File: src/rtl/dds_serial_writer.sv
`timescale 1ns/1ps
// dds_serial_writer
//
// Replays an assembled NBITS-bit DDS programming word onto the DDS serial port,
// entirely on the system clock. A toggle on new_word_tgl (from the Rabbit SCLK
// domain) is synchronised, the word is snapshotted, then shifted out index 0
// first: chip-select low, NBITS serial clocks, chip-select high, IO_UPDATE pulse.
//
// Ports:
//   clk            system clock, the only clock
//   rst_n          synchronous active-low reset
//   full_word      assembled word, bit 0 is sent first
//   new_word_tgl   asynchronous toggle, one change per completed upstream word
//   dds_cs_n       DDS chip select, active low
//   dds_sclk       DDS serial clock, idles low, DDS samples on rising edge
//   dds_sdio       DDS serial data, changes on falling edges of dds_sclk
//   dds_io_update  DDS register-commit pulse, UPD_CYCLES clocks wide
//   busy           high from frame start until return to idle
//   overrun        sticky, set when a request had to be merged and was lost
//   frame_count    completed frames, wraps
module dds_serial_writer #(
    parameter int unsigned NBITS      = 184,
    parameter int unsigned HALF_DIV   = 4,
    parameter int unsigned UPD_CYCLES = 8
) (
    input  logic             clk,
    input  logic             rst_n,
    input  logic [NBITS-1:0] full_word,
    input  logic             new_word_tgl,
    output logic             dds_cs_n,
    output logic             dds_sclk,
    output logic             dds_sdio,
    output logic             dds_io_update,
    output logic             busy,
    output logic             overrun,
    output logic [15:0]      frame_count
);

    localparam int unsigned CntMax = (HALF_DIV > UPD_CYCLES) ? HALF_DIV : UPD_CYCLES;
    localparam int unsigned CntW   = $clog2(CntMax + 1);
    localparam int unsigned BitW   = $clog2(NBITS + 1);

    localparam logic [CntW-1:0] HalfLast = CntW'(HALF_DIV - 1);
    localparam logic [CntW-1:0] UpdLast  = CntW'(UPD_CYCLES - 1);
    localparam logic [BitW-1:0] LastBit  = BitW'(NBITS - 1);

    typedef enum logic [2:0] {
        StIdle,
        StSetup,
        StShift,
        StHold,
        StUpdate
    } state_e;

    state_e             state_q, state_d;
    logic [CntW-1:0]    cnt_q, cnt_d;
    logic [BitW-1:0]    bit_cnt_q, bit_cnt_d;
    logic [NBITS-1:0]   sreg_q, sreg_d;
    logic               cs_n_q, cs_n_d;
    logic               sclk_q, sclk_d;
    logic               sdio_q, sdio_d;
    logic               io_update_q, io_update_d;
    logic               busy_q, busy_d;
    logic               pending_q, pending_d;
    logic               overrun_q, overrun_d;
    logic [15:0]        frame_count_q, frame_count_d;

    // Toggle synchroniser. Deliberately not reset: it keeps tracking the input
    // through reset so a level held across reset never looks like a toggle.
    logic sync1_q, sync2_q, sync3_q;
    logic req;

    always_ff @(posedge clk) begin
        sync1_q <= new_word_tgl;
        sync2_q <= sync1_q;
        sync3_q <= sync2_q;
    end

    assign req = (sync2_q ^ sync3_q) & rst_n;

    always_comb begin
        state_d       = state_q;
        cnt_d         = cnt_q;
        bit_cnt_d     = bit_cnt_q;
        sreg_d        = sreg_q;
        cs_n_d        = cs_n_q;
        sclk_d        = sclk_q;
        sdio_d        = sdio_q;
        io_update_d   = io_update_q;
        busy_d        = busy_q;
        pending_d     = pending_q;
        overrun_d     = overrun_q;
        frame_count_d = frame_count_q;

        // Requests outside idle are queued (one deep); a second one is merged.
        if (req) begin
            if (pending_q) begin
                overrun_d = 1'b1;
            end
            if (state_q != StIdle) begin
                pending_d = 1'b1;
            end
        end

        unique case (state_q)
            StIdle: begin
                if (req || pending_q) begin
                    sreg_d    = full_word;
                    sdio_d    = full_word[0];
                    cs_n_d    = 1'b0;
                    busy_d    = 1'b1;
                    pending_d = 1'b0;
                    cnt_d     = '0;
                    bit_cnt_d = '0;
                    state_d   = StSetup;
                end
            end

            // Data setup time before the first rising edge.
            StSetup: begin
                if (cnt_q == HalfLast) begin
                    sclk_d  = 1'b1;
                    cnt_d   = '0;
                    state_d = StShift;
                end else begin
                    cnt_d = cnt_q + 1'b1;
                end
            end

            // bit_cnt counts falling edges; the NBITS-th fall ends the shift.
            StShift: begin
                if (cnt_q == HalfLast) begin
                    cnt_d = '0;
                    if (!sclk_q) begin
                        sclk_d = 1'b1;
                    end else begin
                        sclk_d = 1'b0;
                        if (bit_cnt_q == LastBit) begin
                            state_d = StHold;
                        end else begin
                            sdio_d    = sreg_q[1];
                            sreg_d    = sreg_q >> 1;
                            bit_cnt_d = bit_cnt_q + 1'b1;
                        end
                    end
                end else begin
                    cnt_d = cnt_q + 1'b1;
                end
            end

            // Hold time after the last falling edge before releasing chip select.
            StHold: begin
                if (cnt_q == HalfLast) begin
                    cs_n_d  = 1'b1;
                    cnt_d   = '0;
                    state_d = StUpdate;
                end else begin
                    cnt_d = cnt_q + 1'b1;
                end
            end

            // One clock of gap after cs_n rises, then the io_update pulse.
            StUpdate: begin
                if (!io_update_q) begin
                    io_update_d = 1'b1;
                    cnt_d       = '0;
                end else if (cnt_q == UpdLast) begin
                    io_update_d   = 1'b0;
                    frame_count_d = frame_count_q + 16'd1;
                    busy_d        = 1'b0;
                    state_d       = StIdle;
                end else begin
                    cnt_d = cnt_q + 1'b1;
                end
            end

            default: begin
                state_d = StIdle;
            end
        endcase
    end

    always_ff @(posedge clk) begin
        if (!rst_n) begin
            state_q       <= StIdle;
            cnt_q         <= '0;
            bit_cnt_q     <= '0;
            sreg_q        <= '0;
            cs_n_q        <= 1'b1;
            sclk_q        <= 1'b0;
            sdio_q        <= 1'b0;
            io_update_q   <= 1'b0;
            busy_q        <= 1'b0;
            pending_q     <= 1'b0;
            overrun_q     <= 1'b0;
            frame_count_q <= 16'd0;
        end else begin
            state_q       <= state_d;
            cnt_q         <= cnt_d;
            bit_cnt_q     <= bit_cnt_d;
            sreg_q        <= sreg_d;
            cs_n_q        <= cs_n_d;
            sclk_q        <= sclk_d;
            sdio_q        <= sdio_d;
            io_update_q   <= io_update_d;
            busy_q        <= busy_d;
            pending_q     <= pending_d;
            overrun_q     <= overrun_d;
            frame_count_q <= frame_count_d;
        end
    end

    assign dds_cs_n      = cs_n_q;
    assign dds_sclk      = sclk_q;
    assign dds_sdio      = sdio_q;
    assign dds_io_update = io_update_q;
    assign busy          = busy_q;
    assign overrun       = overrun_q;
    assign frame_count   = frame_count_q;

endmodule

File: config.mk
export PLATFORM = ihp-sg13g2
export DESIGN_NAME = dds_serial_writer
export DESIGN_NICKNAME = d
export VERILOG_FILES = /design/src/rtl/dds_serial_writer.sv
export SDC_FILE = /design/constraint.sdc
export NUM_CORES = 1
export LEC_CHECK = 0
export BUFFER_PORTS_ARGS = -buffer_cell sg13g2_buf_2
export CAP_MARGIN = 25
export CORE_ASPECT_RATIO = 0.75
export CORE_MARGIN = 20
export CORE_UTILIZATION = 51
export DETAILED_ROUTE_END_ITERATION = 10
export GPL_TIMING_DRIVEN = 0
export PLACE_DENSITY = 0.78
export SYNTH_ARGS = -nofsm -noshare
export SYNTH_HDL_FRONTEND = slang
export SYNTH_SLANG_ARGS = --single-unit
File: constraint.sdc
create_clock -name clk -period 1.3 [get_ports clk]
set_clock_uncertainty 0.1 [all_clocks]
set_input_delay 0.065 -clock clk [delete_from_list [all_inputs] [get_ports clk]]
set_output_delay 0.065 -clock clk [all_outputs]
set_load 0.005 [all_outputs]
==> results.yml, run 1 <==
critical_path:
  setup.worst_path.end_class: "flop"
  worstSetupStartpoint: "bit_cnt_q[0]$_SDFFE_PN0P_"
  cp-endpoint: "sreg_q[67]$_SDFFE_PN0P_"
  reg2reg_from: "bit_cnt_q[0]$_SDFFE_PN0P_"
  crit_required_ns: 1.35
  cp-start-kind: "flop"
  cp.arrival_ns: 1.79
  cp_max_fo: 8
  timing.rr.end: "sreg_q[67]$_SDFFE_PN0P_"
  r2r_cells: 12
  crit_type: "reg -> reg"
  r2r_slack_ns: -0.44
final_layout:
  layout-drive-gt1-share_pct: 38.5
  layout_common_cells: "buf_2, tiehi, dfrbpq_1, dlygate4sd3_1, nand2_2"
  fin_util_pct: 86.6
  final_common_cell: "buf_2"
  layout.cells.non_filler: 1977
  antennaDiodeCount: 0
  layout.nets: 2166
  area_growth_pct: 65.9
grt:
  grt_start_max_net_pins: 9
  grt-ovfl-total: 0
  grt_pass1_wl_um: 88800
  antenna_found_initial: 0
  grt_pass1_vias: 11900
  grt_use_total_pct: 13.1
synthesis:
  synth_area_um2: 20500
  ys.flop_type: "dfrbpq_1"
  ys_types: 35
  yosys.area.top_type: "dfrbpq_1"
  yosys-top-cells-area: "dfrbpq_1, a21oi_1, mux2_1, nand2_1, a22oi_1"
  synth-seq-area-share_pct: 53.5
  syn_area_per_cell_um2: 17.8
  yosysTopAreaCellShare_pct: 53.5
  synth_seq_cells: 224
  yosys_warnings: 1
  synthCells: 1154
floorplan:
  coreArea_um2: 39300
  fp.dieH_um: 214
  fp.dieArea_um2: 58000
  start_util_pct: 52.2
  fp-row-count: 45
  tap_cells: 0
  io_pins: 209
  dieWidth_um: 272
route:
  wirelength_um: 66700
  viasPerCell: 6.27
  first_pass_iters: 5
  drc_errors: 0
  antenna_left: 0
  vias: 12400
  drt_iter0_drc: 966
  wl_per_cell_um: 33.7
place:
  place.gp.congestion: 0.536
  hpwlAfterDp_um: 36200
  placed_cells: 1672
  numPortBuffers: 207
pwr:
  peakVddDrop_mv: 10.0
  p_comb_share_pct: 16.2
  pwr-share-clk_pct: 29.4
  leakagePower_nw: 736
  pwr-share-seq_pct: 54.4
  power.internal_w: 0.0150
  p_sw_share_pct: 19.0
  p_switching_w: 0.00353
  power_density_nw_per_um2: 545
timing:
  finalHoldViolCount: 0
  setup_slack_ns: -0.440
  worstMarginPinSlew_ns: 0.312
  tns_ns: -69.95
  setup_violations: 211
  period_needed_ns: 1.74
  max_slew_margin_pct: 87.6
  maxSlewViolCount: 0
  fmax_mhz: 575
  rsz0062_at_grt: "true"
  finalCritPeriodShare_pct: 134
  drv_fanout: 0
clock_network:
  cts.htree.levels: 2
  ctsLongestPathBuffers: 3
  clkSinkCount: 224
  cts_tree: "done"
  clockRootBuffer: "buf_8"
  clk_latency_ns: 0.31
  cts.reportedPaths.clkPinSlew_ns: 0.03
  numCtsBuffers: 33
status:
  violations: "negative setup slack"
  status: "finished with violations"
worst_hold_path:
  hold_path.class: "in -> reg"
flow_run:
  maxCapViolCount: 0
[cells in the mapped netlist (all sizes together) (10+ instances only)]
| cell | count |
|---|---|
| nand3 | 49 |
| inv | 10 |
| nand2 | 197 |
| a22oi | 94 |
| a21oi | 190 |
| xor2 | 16 |
| nand2b | 82 |
| nand4 | 13 |
| buf | 102 |
| mux2 | 79 |
| nor2 | 32 |
| dfrbpq | 224 |
| o21ai | 17 |
[area by class of cell]
cell class                      count  area (um^2)
Inverter                           10         56.2
Multi-Input combinational cell    817         9630
Buffer                             88         1790
Tie cell                          224         1630
Timing Repair Buffer              581         8520
Sequential cell                   224        11000
Fill cell                        1104         5270
Clock buffer                       33         1390
[cells by family after synthesis]
| family | share of synthesized area (%) |
|---|---|
| AO/OA/AOI/OAI | 14.4 |
| XOR/XNOR | 1.35 |
| buffers and inverters | 6.75 |
| flip-flops | 53.5 |
| multiplexers | 6.99 |
| other | 0.0354 |
| AND/OR/NAND/NOR | 16.9 |
[power by group through the flow]
stage / logic [W] / registers, W / clock network, W
floorplan: 0.00110 / 0.0101 / 0
global placement: 0.00150 / 0.0101 / 0
detailed placement: 0.00164 / 0.0101 / 0
CTS: 0.00260 / 0.0100 / 0.00536
global route: 0.00313 / 0.0101 / 0.00566
finish: 0.00300 / 0.0101 / 0.00545
[registers in the layout (all words and copies together) (netlist names), 3 cells and up]
name,flops
sreg_q,184
frame_count,16
bit_cnt_q,8
cnt_q,4
state_q,3
[stage by stage]
step                      hold slack, ns  cell area [um^2]  worst slack [ns]  power [W]
after global routing              0.0674             34000            -0.531     0.0189
after detailed placement          0.0588             25500             -1.40     0.0117
after floorplan                 -0.00277             23000           -0.0314     0.0112
after global placement            0.0586             24800            -0.475     0.0116
final                             0.0628             34000            -0.440     0.0185
after CTS                         0.0138             32800            -0.307     0.0180
[critical path: stages, from the launching register on]
cell      delay (ns)
dfrbpq_2        0.21
and4_1          0.19
nand4_1         0.13
buf_2           0.12
a22oi_1         0.13
buf_8           0.12
buf_16          0.08
buf_16          0.07
buf_16          0.09
buf_16          0.08
buf_16          0.07
nand2_2         0.05
a21oi_1         0.12
[worst min-delay path by stage]
| stage | endpoint | slack (ns) | from | cells past startpoint |
|---|---|---|---|---|
| 6_report | sreg_q[14]$_SDFFE_PN0P_ | 0.06 | rst_n | 4 |
| 2_1_floorplan | sync1_q$_DFF_P_ | -0.003 | new_word_tgl | 0 |
| 3_5_place_dp | sync1_q$_DFF_P_ | 0.06 | new_word_tgl | 1 |
| 5_1_grt | sreg_q[14]$_SDFFE_PN0P_ | 0.07 | rst_n | 4 |
| 4_1_cts | sreg_q[14]$_SDFFE_PN0P_ | 0.01 | rst_n | 4 |
| 3_3_place_gp | sync1_q$_DFF_P_ | 0.06 | new_word_tgl | 1 |
[metal layers]
layer | part of all wire (%) | vias to the layer above | wire [um] | GRT usage, %
Metal1 | - | 5653 | - | -
Metal2 | 54 | 5965 | 35800 | 34.8
Metal3 | 38 | 764 | 25100 | 18.3
Metal4 | 8.7 | 4 | 5820 | 1.51
Metal5 | 0.069 | - | 46 | 0
[what timing repair did]
item	4_1_cts	5_1_grt
resized for setup	382	145
endpoints found under the setup margin	214	214
hold buffers	185	0
pin swaps	86	92
setup buffers	50	54
endpoints found under the hold margin	185	0
Note: power is estimated with default switching activity, not from simulation.
==> inputs of run 2 (changes only) <==
--- a/config.mk
+++ b/config.mk
@@ -11,4 +11,5 @@
 export CORE_MARGIN = 20
 export CORE_UTILIZATION = 51
+export CTS_BUF_LIST = sg13g2_buf_4 sg13g2_buf_8 sg13g2_buf_16
 export DETAILED_ROUTE_END_ITERATION = 10
 export GPL_TIMING_DRIVEN = 0
==> constraint.sdc (replaced) <==
create_clock -name clk -period 1.3 [get_ports clk]
set_clock_uncertainty 0.1 [all_clocks]
set_input_delay 0.065 -clock clk [delete_from_list [all_inputs] [get_ports clk]]
set_output_delay 0.065 -clock clk [all_outputs]
set_load 0.02 [all_outputs]
==> run 2 against run 1 <==
  * The flow still finishes with violations (negative setup slack)
  * Core utilization decreased by 0.40 points
  * Total power about the same
  * Sequential cell count unchanged
  * Largest power group unchanged
  * Highest routed layer unchanged
==> results.yml, run 2 (same netlist as run 1, synthesis figures left out) <==
critical_path:
  crit_required_ns: 1.36
  cp-start-kind: "flop"
  reg2reg_from: "cnt_q[0]$_SDFFE_PN0P_"
  cp_max_fo: 8
  setup.worst_path.end_class: "flop"
  crit_type: "reg -> reg"
  worstSetupStartpoint: "cnt_q[0]$_SDFFE_PN0P_"
  cp.arrival_ns: 1.73
final_layout:
  regMostFlops: "sreg_q"
  largest_register_ffs: 184
  layout-drive-gt1-share_pct: 37.6
  area_growth_pct: 65.1
  layout.cells.non_filler: 1971
  layout_common_cells: "buf_2, tiehi, dfrbpq_1, dlygate4sd3_1, nand2_2"
  final_area_um2: 33800
  layout.nets: 2160
  antennaDiodeCount: 0
  fillers: 1145
  final_common_cell: "buf_2"
route:
  first_pass_iters: 5
  antenna_left: 0
  drc_errors: 0
  vias: 11900
  wirelength_um: 62800
  viasPerCell: 6.06
  wl_per_cell_um: 31.8
  drt_iter0_drc: 824
timing:
  drv_fanout: 0
  finalCritPeriodShare_pct: 129
  setup_slack_ns: -0.375
  tns_ns: -55.59
  period_needed_ns: 1.68
  fmax_mhz: 597
  setup_violations: 204
  max_slew_margin_pct: 88.7
  finalHoldViolCount: 0
  worstMarginPinSlew_ns: 0.283
  rsz0062_at_grt: "true"
  maxSlewViolCount: 0
floorplan:
  start_util_pct: 52.2
  io_pins: 209
  fp-row-count: 45
  dieWidth_um: 272
  tap_cells: 0
  fp.dieH_um: 214
  fp.dieArea_um2: 58000
  coreArea_um2: 39300
place:
  place.gp.congestion: 0.537
  placed_cells: 1672
  numPortBuffers: 207
  hpwlAfterDp_um: 36400
  postPlaceCellArea_um2: 25400
pwr:
  leakagePower_nw: 733
  power_density_nw_per_um2: 547
  peakVddDrop_mv: 16.0
  power_w: 0.0185
status:
  status: "finished with violations"
  violations: "negative setup slack"
clock_network:
  clkSinkCount: 224
  clockRootBuffer: "buf_8"
  cts.htree.levels: 2
  cts_tree: "done"
  cts.reportedPaths.clkPinSlew_ns: 0.03
  ctsLongestPathBuffers: 3
  numCtsBuffers: 33
  clk_latency_ns: 0.30
flow_run:
  maxCapViolCount: 0
worst_hold_path:
  hold_path_startpoint: "rst_n"
  hold_path.class: "in -> reg"
grt:
  antenna_found_initial: 0
  grt_use_total_pct: 12.5
  grt_pass1_vias: 11600
  grt_start_max_net_pins: 9
  grt_pass1_wl_um: 84800
  grt-ovfl-total: 0
[run 2: cell types whose count changed in the layout (fill, tap and decap cells not counted), moves of 4 or more]
| cell | change |
|---|---|
| buf_1 | -6 |
| nand2_2 | -9 |
| nand2_1 | +9 |
| buf_8 | -6 |
| a21oi_1 | +8 |
| buf_4 | +4 |
| a21oi_2 | -8 |
[run 2: timing repair]
item | in CTS | in global routing
endpoints found under the setup margin | 214 | 214
hold buffers | 185 | 0
endpoints found under the hold margin | 185 | 0
setup buffers | 53 | 69
pin swaps | 83 | 62
gates resized for setup | 343 | 172
[run 2: worst paths after layout]
check | endpoint | slack [ns] | cells past startpoint
setup / recovery | sreg_q[78]$_SDFFE_PN0P_ | -0.38 | 12
hold / removal | sreg_q[10]$_SDFFE_PN0P_ | 0.06 | 4
setup reg to reg | sreg_q[78]$_SDFFE_PN0P_ | -0.38 | 12
hold reg to reg | sync2_q$_DFF_P_ | 0.10 | 0
[run 2: per-layer routing]
layer   wire length [um]  global-route usage, %  vias up
Metal3             24500                   18.2      625
Metal5                17                      0        -
Metal2             33600                   32.3     5676
Metal1                 -                      -     5631
Metal4              4650                   1.12        4
[run 2: stage by stage]
step	setup slack [ns]	hold slack [ns]	util [%]
after floorplan	-0.0242	-0.00277	-
after global placement	-0.448	0.0572	63.0
after detailed placement	-1.42	0.0563	64.6
after CTS	-0.315	0.0217	82.6
after global routing	-0.459	0.0674	86.2
final	-0.375	0.0568	86.2
[run 2: area by class of cell]
| type | instances | area (um^2) | area share, % |
|---|---|---|---|
| flip-flops and latches | 224 | 11000 | 32.5 |
| multi-input cells | 817 | 9550 | 28.2 |
| repair buffers | 573 | 8440 | 24.9 |
| plain buffers | 90 | 1800 | 5.31 |
| tie cells | 224 | 1630 | 4.80 |
| clock buffers | 33 | 1390 | 4.10 |
| inverters | 10 | 56.2 | 0.166 |
[run 2: power by group]
group / switching, W / internal [W] / total (W)
clock: 0.00205 / 0.00340 / 0.00545
sequential: 0.000200 / 0.00987 / 0.0101
combinational: 0.00123 / 0.00177 / 0.00300
total: 0.00348 / 0.0150 / 0.0185
[run 2: critical path, stage by stage (launching register included)]
cell and delay [ns]:
dfrbpq_2 0.21, nand3b_1 0.10, buf_4 0.10, nor4_2 0.17, a22oi_1 0.15, buf_8 0.12, buf_16 0.09, buf_16 0.08
buf_16 0.09, buf_16 0.08, buf_16 0.07, nand3_1 0.05, nand3_1 0.12
==> inputs of run 3 (changes only) <==
- MAX_ROUTING_LAYER: default -> Metal4
- SLEW_MARGIN: default -> 20
==> run 3 against run 2 <==
  * The run still ends with negative setup slack unresolved
  * Global-route usage rose by 4.8 points
  * Clock power hardly changed
  * Worst setup slack got worse by 0.0036 ns
  * Sequential power about the same
  * Cell area up 1.1%
  * Largest cell class unchanged
==> results.yml, run 3 (same netlist as run 1, synthesis figures left out) <==
status:
  status: "finished with violations"
  violations: "negative setup slack"
pwr:
  pwr-share-seq_pct: 54.1
  power_density_nw_per_um2: 544
  p_switching_w: 0.00353
  power.internal_w: 0.0151
  peakVddDrop_mv: 11.8
  p_sw_share_pct: 19.0
  p_comb_share_pct: 16.5
  leakagePower_nw: 730
  pwr-share-clk_pct: 29.3
final_layout:
  largest_register_ffs: 184
  layout_common_cells: "buf_2, tiehi, dfrbpq_1, dlygate4sd3_1, nand2_2"
  antennaDiodeCount: 0
  layout.cells.non_filler: 1978
  final_area_um2: 34200
  layout-drive-gt1-share_pct: 38.7
  layout.nets: 2167
  fin_util_pct: 87.1
  final_common_cell: "buf_2"
  regMostFlops: "sreg_q"
  area_growth_pct: 66.9
clock_network:
  clockRootBuffer: "buf_8"
  ctsLongestPathBuffers: 3
  clk_latency_ns: 0.30
  clkSinkCount: 224
  cts.htree.levels: 2
  cts_tree: "done"
  numCtsBuffers: 33
  cts.reportedPaths.clkPinSlew_ns: 0.03
critical_path:
  crit_family: "buffers and inverters"
  worst-path-buf-inv: 16
  cp_max_fo: 5
  cpMostUsedCell: "buf_1"
  crit_type: "reg -> reg"
  crit_required_ns: 1.37
  cp.arrival_ns: 1.75
  max_stage_delay_ns: 0.21
  cp-start-kind: "flop"
  setup.worst_path.end_class: "flop"
  crit_path_cell_trace: "buf_1 > buf_1 > buf_1 > buf_1 > buf_1 > buf_1 > buf_1 > buf_1 > buf_1 > buf_1 > buf_1 > buf_1 > buf_1 > buf_1 > buf_1 > buf_1 > o21ai_1 > a21oi_1"
  crit_slowest_cell: "dfrbpq_2"
floorplan:
  fp.dieArea_um2: 58000
  tap_cells: 0
  io_pins: 209
  fp.dieH_um: 214
  coreArea_um2: 39300
  fp-row-count: 45
  start_util_pct: 52.2
  dieWidth_um: 272
route:
  viasPerCell: 6.08
  route.metal3.wl_um: 24700
  first_pass_iters: 5
  routed-wl-metal4_um: 4710
  antenna_left: 0
  wirelength_um: 63900
  drc_errors: 0
  drt-metal2-wl_um: 34400
  wl_per_cell_um: 32.3
  drt_iter0_drc: 828
  vias: 12000
timing:
  fmax_mhz: 596
  whs_ns: 0.0726
  tns_ns: -58.30
  period_needed_ns: 1.68
  setup_slack_ns: -0.379
  max_slew_margin_pct: 87.8
  drv_fanout: 0
  maxSlewViolCount: 0
  worstMarginPinSlew_ns: 0.305
  finalHoldViolCount: 0
  setup_violations: 205
  finalCritPeriodShare_pct: 129
  rsz0062_at_grt: "true"
grt:
  grt_pass1_vias: 11700
  antenna_found_initial: 0
  grt-ovfl-total: 0
  grt_pass1_wl_um: 85300
  grt_start_max_net_pins: 9
  grt_use_total_pct: 17.3
place:
  placed_cells: 1672
  hpwlAfterDp_um: 36400
  place.gp.congestion: 0.669
  postPlaceCellArea_um2: 25400
  numPortBuffers: 207
worst_hold_path:
  hold_path.class: "in -> reg"
flow_run:
  maxCapViolCount: 0
run 3: cell count changes in the layout (fill, tap and decap cells not counted), moves of 2 or more:
cell | previous run | this run
a21oi_2 | 146 | 153
buf_16 | 94 | 98
a21oi_1 | 44 | 37
buf_4 | 24 | 22
nand2_1 | 34 | 27
buf_8 | 42 | 49
nand2_2 | 163 | 170
run 3: worst paths after layout:
path	startpoint	end	slack [ns]	cells past startpoint
min reg2reg	sync1_q$_DFF_P_	sync2_q$_DFF_P_	0.09	0
max	cnt_q[1]$_SDFFE_PN0P_	cnt_q[1]$_SDFFE_PN0P_	-0.38	18
min	rst_n	dds_cs_n$_SDFFE_PN1P_	0.07	4
max reg2reg	cnt_q[1]$_SDFFE_PN0P_	cnt_q[1]$_SDFFE_PN0P_	-0.38	18
run 3: timing repair:
item	CTS	global route
pin swaps	83	65
gates resized for setup	343	202
setup buffers	53	72
endpoints found under the setup margin	214	214
hold endpoints to repair	185	0
hold buffers	185	0
run 3: worst register-to-register path, stage by stage (launching register included):
cell      delay, ns
dfrbpq_2       0.21
buf_1          0.08
buf_1          0.08
buf_1          0.07
buf_1          0.07
buf_1          0.07
buf_1          0.06
buf_1          0.06
buf_1          0.06
buf_1          0.06
buf_1          0.07
buf_1          0.07
buf_1          0.07
buf_1          0.07
buf_1          0.07
buf_1          0.07
buf_1          0.08
o21ai_1        0.05
a21oi_1        0.09
run 3: cell type report:
| type | count | area, um^2 |
|---|---|---|
| sequential | 224 | 11000 |
| timing repair buffer | 578 | 8640 |
| multi-input combinational | 817 | 9620 |
| tie | 224 | 1630 |
| buffer | 92 | 1900 |
| inverter | 10 | 56.2 |
| clock buffer | 33 | 1390 |
| fill | 1087 | 5050 |
run 3: stage by stage:
step | power (W) | setup WS (ns)
after floorplan | 0.0111 | -0.0242
after detailed placement | 0.0117 | -1.42
after global routing | 0.0190 | -0.479
final | 0.0186 | -0.379
after CTS | 0.0180 | -0.315
after global placement | 0.0116 | -0.448
run 3: metal layers:
layer / vias up / part of all wire (%) / global-route usage, %
Metal4: 0 / 7.4 / 1.05
Metal3: 600 / 39 / 18.2
Metal5: - / 0 / -
Metal1: 5646 / - / -
Metal2: 5780 / 54 / 32.3
run 3: power groups by stage:
stage / sequential [W] / combinational, W / clock, W
final: 0.0101 / 0.00308 / 0.00546
after global routing: 0.0101 / 0.00322 / 0.00569
after CTS: 0.0100 / 0.00255 / 0.00538
after detailed placement: 0.0101 / 0.00162 / 0
after global placement: 0.0101 / 0.00149 / 0
after floorplan: 0.0101 / 0.00108 / 0
